### src/rtl/cfg_context_seq.sv
// Per-PE configuration context store and sequencer.
// Loads a program of context words over a valid/ready port, then replays
// it one word per cycle on data_out for a programmed number of passes.
// Outside execution the all-zero NOP context is driven.
module cfg_context_seq #(
   parameter int unsigned WIDTH = 120,
   parameter int unsigned DEPTH = 16,
   parameter int unsigned AW    = 4,
   parameter int unsigned CW    = 16
) (
   input  logic             CLK,
   input  logic             RST_N,
   input  logic             cfg_valid,
   output logic             cfg_ready,
   input  logic [WIDTH:0]   cfg_data,
   input  logic             cfg_last,
   input  logic             start,
   input  logic [CW-1:0]    iter_cnt,
   input  logic             stall,
   input  logic             abort,
   output logic [WIDTH:0]   data_out,
   output logic [AW-1:0]    ctx_idx,
   output logic             busy,
   output logic             done
);

   typedef enum logic [1:0] {
      EMPTY  = 2'd0,
      LOADED = 2'd1,
      RUN    = 2'd2
   } state_t;

   state_t           state, state_n;
   logic [WIDTH:0]   mem [DEPTH];
   logic [AW-1:0]    wr_ptr, wr_ptr_n;
   logic [AW:0]      num_ctx, num_ctx_n;
   logic [CW-1:0]    pass_cnt, pass_cnt_n;
   logic [WIDTH:0]   data_n;
   logic [AW-1:0]    idx_n;
   logic             done_n;
   logic             accept;
   logic             last_slot;
   logic [AW-1:0]    idx_inc;

   assign cfg_ready = (state == EMPTY);
   assign busy      = (state == RUN);
   // abort in EMPTY wins over a word offered in the same cycle
   assign accept    = cfg_valid && cfg_ready && !abort;
   assign last_slot = ({1'b0, ctx_idx} == (num_ctx - (AW+1)'(1)));
   assign idx_inc   = ctx_idx + AW'(1);

   // Context storage; deliberately not cleared by reset.
   always_ff @(posedge CLK) begin
      if (accept) begin
         mem[wr_ptr] <= cfg_data;
      end
   end

   // State, pointers, pass counter and registered outputs.
   always_ff @(posedge CLK) begin
      if (!RST_N) begin
         state    <= EMPTY;
         wr_ptr   <= '0;
         num_ctx  <= '0;
         pass_cnt <= '0;
         data_out <= '0;
         ctx_idx  <= '0;
         done     <= 1'b0;
      end else begin
         state    <= state_n;
         wr_ptr   <= wr_ptr_n;
         num_ctx  <= num_ctx_n;
         pass_cnt <= pass_cnt_n;
         data_out <= data_n;
         ctx_idx  <= idx_n;
         done     <= done_n;
      end
   end

   // Next-state and next-output decode.
   always_comb begin
      state_n    = state;
      wr_ptr_n   = wr_ptr;
      num_ctx_n  = num_ctx;
      pass_cnt_n = pass_cnt;
      data_n     = data_out;
      idx_n      = ctx_idx;
      done_n     = 1'b0;

      unique case (state)
         EMPTY: begin
            if (abort) begin
               wr_ptr_n = '0;
            end else if (accept) begin
               if (cfg_last || (wr_ptr == AW'(DEPTH - 1))) begin
                  num_ctx_n = {1'b0, wr_ptr} + (AW+1)'(1);
                  wr_ptr_n  = '0;
                  state_n   = LOADED;
               end else begin
                  wr_ptr_n = wr_ptr + AW'(1);
               end
            end
         end

         LOADED: begin
            if (abort) begin
               num_ctx_n = '0;
               wr_ptr_n  = '0;
               state_n   = EMPTY;
            end else if (start) begin
               pass_cnt_n = iter_cnt;
               data_n     = mem[0];
               idx_n      = '0;
               state_n    = RUN;
            end
         end

         RUN: begin
            if (abort) begin
               data_n  = '0;
               idx_n   = '0;
               state_n = LOADED;
            end else if (stall) begin
               // hold context, index and pass counter
            end else if (last_slot) begin
               if (pass_cnt == CW'(1)) begin
                  data_n  = '0;
                  idx_n   = '0;
                  done_n  = 1'b1;
                  state_n = LOADED;
               end else begin
                  // pass count 0 means run until abort
                  data_n = mem[0];
                  idx_n  = '0;
                  if (pass_cnt != '0) begin
                     pass_cnt_n = pass_cnt - CW'(1);
                  end
               end
            end else begin
               data_n = mem[idx_inc];
               idx_n  = idx_inc;
            end
         end

         default: begin
            state_n = EMPTY;
         end
      endcase
   end

endmodule

### config.mk
export PLATFORM = asap7
export DESIGN_NAME = cfg_context_seq
export DESIGN_NICKNAME = d
export VERILOG_FILES = /design/src/rtl/cfg_context_seq.sv
export SDC_FILE = /design/constraint.sdc
export NUM_CORES = 2
export LEC_CHECK = 0
export ABC_AREA = 1
export BUFFER_PORTS_ARGS = -buffer_cell BUFx2_ASAP7_75t_R
export CAP_MARGIN = 20
export CORE_MARGIN = 1.2
export CORE_UTILIZATION = 40
export CORNER = BC
export DETAILED_ROUTE_END_ITERATION = 16
export PLACE_DENSITY = 0.6
export SKIP_LAST_GASP = 1
export SYNTH_ARGS = -nofsm -noshare
export SYNTH_HDL_FRONTEND = slang
export SYNTH_SLANG_ARGS = --single-unit
### constraint.sdc
# times in ps, capacitances in fF
create_clock -name CLK -period 270 [get_ports CLK]
set_input_delay 13.5 -clock CLK [delete_from_list [all_inputs] [get_ports CLK]]
set_output_delay 13.5 -clock CLK [all_outputs]
set_load 3 [all_outputs]
Word level (Yosys, flattened, before mapping)
Memories as Yosys holds them, arrays and structs flattened.
Cells that the tools add are included.
{ "totals": {"memories": 1, "out_inout_bits": 128, "regBits": 153, "ram_bits": 1936} }
{ "classes": {"add_sub_neg": 5, "n_reduce_logical": 14, "n_eq_ne": 21, "mux": 44, "bitwise": 3} }
{ "memory_table": {"columns": ["memory", "depth", "width", "read_ports", "rd_clocked_by_memory_dff", "wr", "line", "source"], "rows": [
  ["mem", 16, 121, 2, 0, 1, "34", "logic [WIDTH:0] mem [DEPTH];"]
]} }
{ "op_table": {"columns": ["op", "n"], "rows": [
  ["$mux W121", 6],
  ["$pmux W121 S2", 1],
  ["$mux W16", 7],
  ["$mux W4", 9],
  ["$pmux W16 S2", 1],
  ["$mux W5", 4],
  ["$mux W2", 9],
  ["$eq A16 B1 Y1 const B", 1],
  ["$pmux W4 S2", 2],
  ["$reduce_bool A16 Y1", 1],
  ["$sub A16 B1 Y16 const B", 1],
  ["$ne A2 B2 Y1 const B", 7],
  ["$pmux W5 S2", 1],
  ["$add A4 B1 Y4 const B", 2],
  ["$ne A2 B1 Y1 const B", 4],
  ["$reduce_and A8 Y1", 1],
  ["$reduce_and A7 Y1", 1],
  ["$ne A3 B2 Y1 const B", 2],
  ["$ne A3 B3 Y1 const B", 2],
  ["$pmux W2 S3", 1],
  ["$add A4 B1 Y5 const B", 1],
  ["$eq A4 B5 Y1", 1],
  ["$reduce_and A5 Y1", 1],
  ["$reduce_or A5 Y1", 1],
  ["14 further kinds", 20]
]} }

Logic depth before layout (Yosys ltp)
{ "logic_depth": {"word_depth": 7, "mapped_depth": 14} }

Worst setup path before layout
Ideal clock, no wire load.
{ "synth_timing": {"kind": "flip-flop to flip-flop", "from": "register state[1]", "to": "register data_out[33]", "path_buffers": 3, "slack_ps": 16.6, "path_stages_with_launch": 11, "setup_time_ps": 15.4, "arrival_ps": 238.1, "path_cell_list": "DFFHQNx1 INVx2 AND3x1 NAND2x1 AND2x2 BUFx6f INVx3 BUFx3 BUFx2 AO21x1 AOI21x1"} }
{ "synth_via": {"elab_chain_len": 3, "word_cells_on_any_way": 8, "cone_classes": "eq/ne (5); mux (1); reduce/logical (2)"} }
{ "synth_rtl": {"columns": ["element", "line", "source"], "rows": [
  ["from (decl)", "33", "state_t state, state_n;"],
  ["from (signal assigned)", "70", "state <= state_n;"],
  ["$eq A2 B2 Y1 / $eq A2 B1 Y1 (equally long branches)", "90", "unique case (state)"],
  ["$ne A3 B3 Y1 (no line) (tied with other cells)", null, null],
  ["$reduce_and A4 Y1 (no line)", null, null],
  ["to (signal assigned)", "74", "data_out <= data_n;"],
  ["to (decl)", "21", "output logic [WIDTH:0] data_out,"]
]} }
Several ways; a longest one is shown, not always the timed one.
A chain may end at the register's enable or synchronous reset.

Worst setup path in the final report
{ "layout_timing": {"from": "register ctx_idx[0]", "to": "register data_out[115]"} }
{ "layout_via": {"elab_chain_len": 6, "word_cells_on_any_way": 7, "cone_classes": "add/sub (1); eq/ne (1); mux (4); memory (1)"} }
{ "layout_rtl": {"columns": ["element", "line", "source"], "rows": [
  ["from (decl)", "22", "output logic [AW-1:0] ctx_idx,"],
  ["from (signal assigned)", "75", "ctx_idx <= idx_n;"],
  ["$add A4 B1 Y4", "50", "assign idx_inc = ctx_idx + AW'(1);"],
  ["$mem_v2 Z16 W121", null, null],
  ["$mux W121 (*)", "125", "end else if (last_slot) begin"],
  ["$mux W121 (*)", "123", "end else if (stall) begin"],
  ["$mux W121 (*)", "119", "if (abort) begin"],
  ["$pmux W121 S2 (*)", "90", null]
]} }
Mark *: on every way between the ends. The rest lies on a longest branch, timed or not. The select of a mux whose other input is x is not followed.

==> flow_metrics.py <==
metrics = {
    "clock_network": {
        "htree_levels": 3,
        "cts.clk_slew.worst_paths_ps": 16,
        "numCtsBuffers": 113,
        "root_buffer": "BUFx16f",
        "cts_buffer_depth": 4,
        "insertion_delay_ps": 104,
        "cts_tree": "done",
        "clkSinkCount": 2089,
    },
    "critical_path": {
        "critical-path-top-delay-family": "buffers and inverters",
        "r2r_start": "ctx_idx[0]",
        "worst-r2r-cell-count": 11,
        "r2r_slack_ps": -23,
        "cp-end-kind": "register",
        "path_class": "register to register",
        "r2r-end": "data_out[115]",
        "worstPathArrival_ps": 381,
        "critPathMaxStageDelay_ps": 59,
        "worstPathRequired_ps": 358,
        "cp_max_fo": 31,
        "crit_path_frequent_cell": "OAI21x1",
        "critical_path_buf_inv_count": 4,
        "crit_slowest_cell": "DFFHQNx3",
        "worst_setup_path_start_kind": "register",
        "path_cells": "BUFx6f, BUFx3, BUFx6f, BUFx12f, NOR2x2, OAI21x1, AOI21x1, OAI21x1, NAND2x1, OAI21x1, AOI21x1",
    },
    "drt": {
        "wl_per_cell_um": 3.22,
        "drt_first_iter_violations": 1950,
        "ant_nets": 0,
        "remaining_drc_errors": 0,
        "avgViaCountPerCell": 8.20,
        "dr.pass1.iters": 5,
        "via_count": 111000,
        "wl_mm": 43.8,
    },
    "synthesis": {
        "synth_cell_types": 34,
        "netlist_instances": 11200,
        "synth-seq-cells": 2089,
        "synthesis.area_sq_um": 1460,
        "syn_nets": 11300,
        "synthTopCellsByArea": "DFFHQNx1, NAND2x1, AO21x1",
        "yosys_warnings": 1,
        "seq_area_frac_synth_pct": 41.7,
        "synth_top_area_cell": "DFFHQNx1",
        "yosysTopAreaCellShare_pct": 41.7,
        "avgSynthCellArea_sq_um": 0.130,
    },
    "flow_run": {
        "maxCapViolations": 0,
    },
    "placed_design": {
        "io_buffers": 271,
        "gp_congestion": 0.591,
        "hpwl_mm": 29.3,
        "numPlacedInstances": 12100,
    },
    "timing": {
        "finalSetupViolCount": 112,
        "final_hold_viol_count": 0,
        "slew_headroom_pct": 47.3,
        "worst_pin_slew_ps": 169,
        "layout_setup_ws_ps": -22.8,
        "hold_ws_ps": 23.2,
        "timing.final.crit_period_ps": 293,
        "maxSlewViolCount": 0,
        "fin_crit_sh_pct": 108,
        "fmax_mhz": 3420,
        "rsz0062_at_grt": "yes",
        "fin_worst_skew_ps": 11.1,
    },
    "worst_hold_path": {
        "holdPathEnd": "mem[4][110]",
        "hp-class": "primary input to register",
        "hold_depth": 9,
        "hold_start": "cfg_data[110]",
    },
    "status": {
        "violations": "setup timing",
        "status": "finished with violations",
    },
    "floorplan": {
        "rows": 223,
        "fp.dieH_um": 62.8,
        "dieArea_sq_um": 3950,
        "initial_utilization_pct": 40.2,
        "ios": 272,
        "die_x_um": 62.8,
        "core_area_sq_um": 3640,
    },
    "grt": {
        "track_usage_pct": 12.6,
        "use_m4_pct": 2.75,
        "grt-busiest-layer": "M2",
        "grt_pass1_wl_mm": 61.8,
        "use_m2_pct": 30.8,
        "grt-ovfl-total": 0,
        "grt_pass1_vias": 96900,
        "grt_max_degree": 62,
        "grt.m3_usage_pct": 26.0,
    },
    "final_layout": {
        "final_cell_mix": "DFFHQNx1, NAND2x1, BUFx2",
        "diodes": 0,
        "postLayoutCoreUtil_pct": 47.6,
        "fin_cells": 13600,
        "final_common_cell": "DFFHQNx1",
        "area_delta_synth_final_pct": 18.6,
        "nets": 13000,
        "drive_above_1_share_pct": 30.9,
    },
    "power_and_ir_drop": {
        "power_density_nw_per_um2": 15400,
        "ir_worst_vdd_uv": 9450,
        "leakage_nw": 1360,
    },
}
## registers in the layout (all words and copies together), names as in the netlist
signal	cells
state	2
pass_cnt	16
ctx_idx	4
data_out	121
mem	1936
wr_ptr	4
done	1
num_ctx	5
## per-layer routing
metal / vias up / wire length, um / share of wire, %
M1: 40600 / - / -
M2: 63200 / 17100 / 39
M3: 7097 / 21300 / 49
M4: 536 / 4580 / 10
M5: 0 / 812 / 1.9
M6: 0 / 0 / 0
M7: - / 0 / 0
## layout make-up
type | count | area [sq um]
Clock buffer | 177 | 61.3
Clock inverter | 19 | 1.94
Fill cell | 17400 | 1900
Inverter | 561 | 25.3
Multi-Input combinational cell | 7496 | 749
Sequential cell | 2089 | 609
Tap cell | 671 | 19.6
Timing Repair Buffer | 2572 | 264
Timing Repair inverter | 2 | 0.262
## what timing repair did
item	CTS	global route
hold endpoints to repair	2076	0
setup buffers	37	116
setup endpoints to repair	98	705
pin swaps	31	109
hold buffers	1093	0
gates cloned	20	33
resized for setup	149	281
## worst max-delay path by stage
stage                    start       endpoint  slack (ps)  depth (start not counted)
finish              ctx_idx[0]  data_out[115]         -23                         11
global route        ctx_idx[0]  data_out[112]         -24                         15
CTS                 ctx_idx[0]  data_out[115]         -10                         13
detailed placement  ctx_idx[0]   data_out[97]          -5                         12
global placement    ctx_idx[0]   data_out[97]          -5                         12
floorplan             state[1]   data_out[33]          17                         10
## cells in the mapped netlist
| cell type | n |
|---|---|
| BUFx4 | 8 |
| BUFx5 | 1 |
| NAND3x1 | 23 |
| AOI21x1 | 583 |
| BUFx3 | 96 |
| OAI22x1 | 100 |
| OA22x2 | 107 |
| NOR3x1 | 2 |
| NAND2x1 | 1577 |
| AND3x1 | 424 |
| AND4x1 | 3 |
| AND2x2 | 60 |
| NAND2x2 | 6 |
| AOI22x1 | 506 |
| OA211x2 | 10 |
| AO32x1 | 2 |
| AO22x1 | 28 |
| BUFx2 | 908 |
| INVx5 | 2 |
| BUFx4f | 4 |
| BUFx6f | 27 |
| OA21x2 | 968 |
| NOR2x2 | 3 |
| INVx2 | 4 |
| OR4x1 | 1 |
| INVx1 | 552 |
| XNOR2x2 | 1 |
| DFFHQNx1 | 2089 |
| AOI211x1 | 10 |
| NOR2x1 | 1304 |
| AO21x1 | 1346 |
| XOR2x2 | 4 |
| OAI21x1 | 428 |
| INVx3 | 3 |
## worst min-delay path, stage by stage
cell and delay [ps]:
BUFx2 10, BUFx2 12, BUFx2 12, BUFx2 12, BUFx2 13, BUFx2 14
BUFx2 19, AND3x1 15, AO21x1 12
## cells by family (layout without fill, tap and decap cells)
kind of cell / count (synthesis) / in the layout / synth area share, %
compound gates: 4088 / 4088 / 30.5
xor+xnor: 5 / 5 / 0.0549
buf+inv: 1605 / 3331 / 7.17
flops: 2089 / 2089 / 41.7
simple gates: 3403 / 3403 / 20.6
## metrics by stage
stage | setup slack, ps | setup TNS, ps | instance area, sq um | total power [W]
CTS | -9.69 | -510 | 1700 | 0.0268
floorplan | 16.6 | 0 | 1460 | 0.0151
global placement | -5.09 | -7.85 | 1540 | 0.0156
detailed placement | -5.34 | -24.6 | 1540 | 0.0156
global route | -23.7 | -1604 | 1730 | 0.0272
finish | -22.8 | -1281 | 1730 | 0.0267
## where the power goes
group / leakage [nW] / switching [W] / internal [W]
clock network: 63.9 / 0.00436 / 0.00681
logic: 1010 / 0.00149 / 0.00137
registers: 281 / 0.000337 / 0.0124
total: 1360 / 0.00619 / 0.0205
Note: power is estimated with default switching activity, not from simulation.
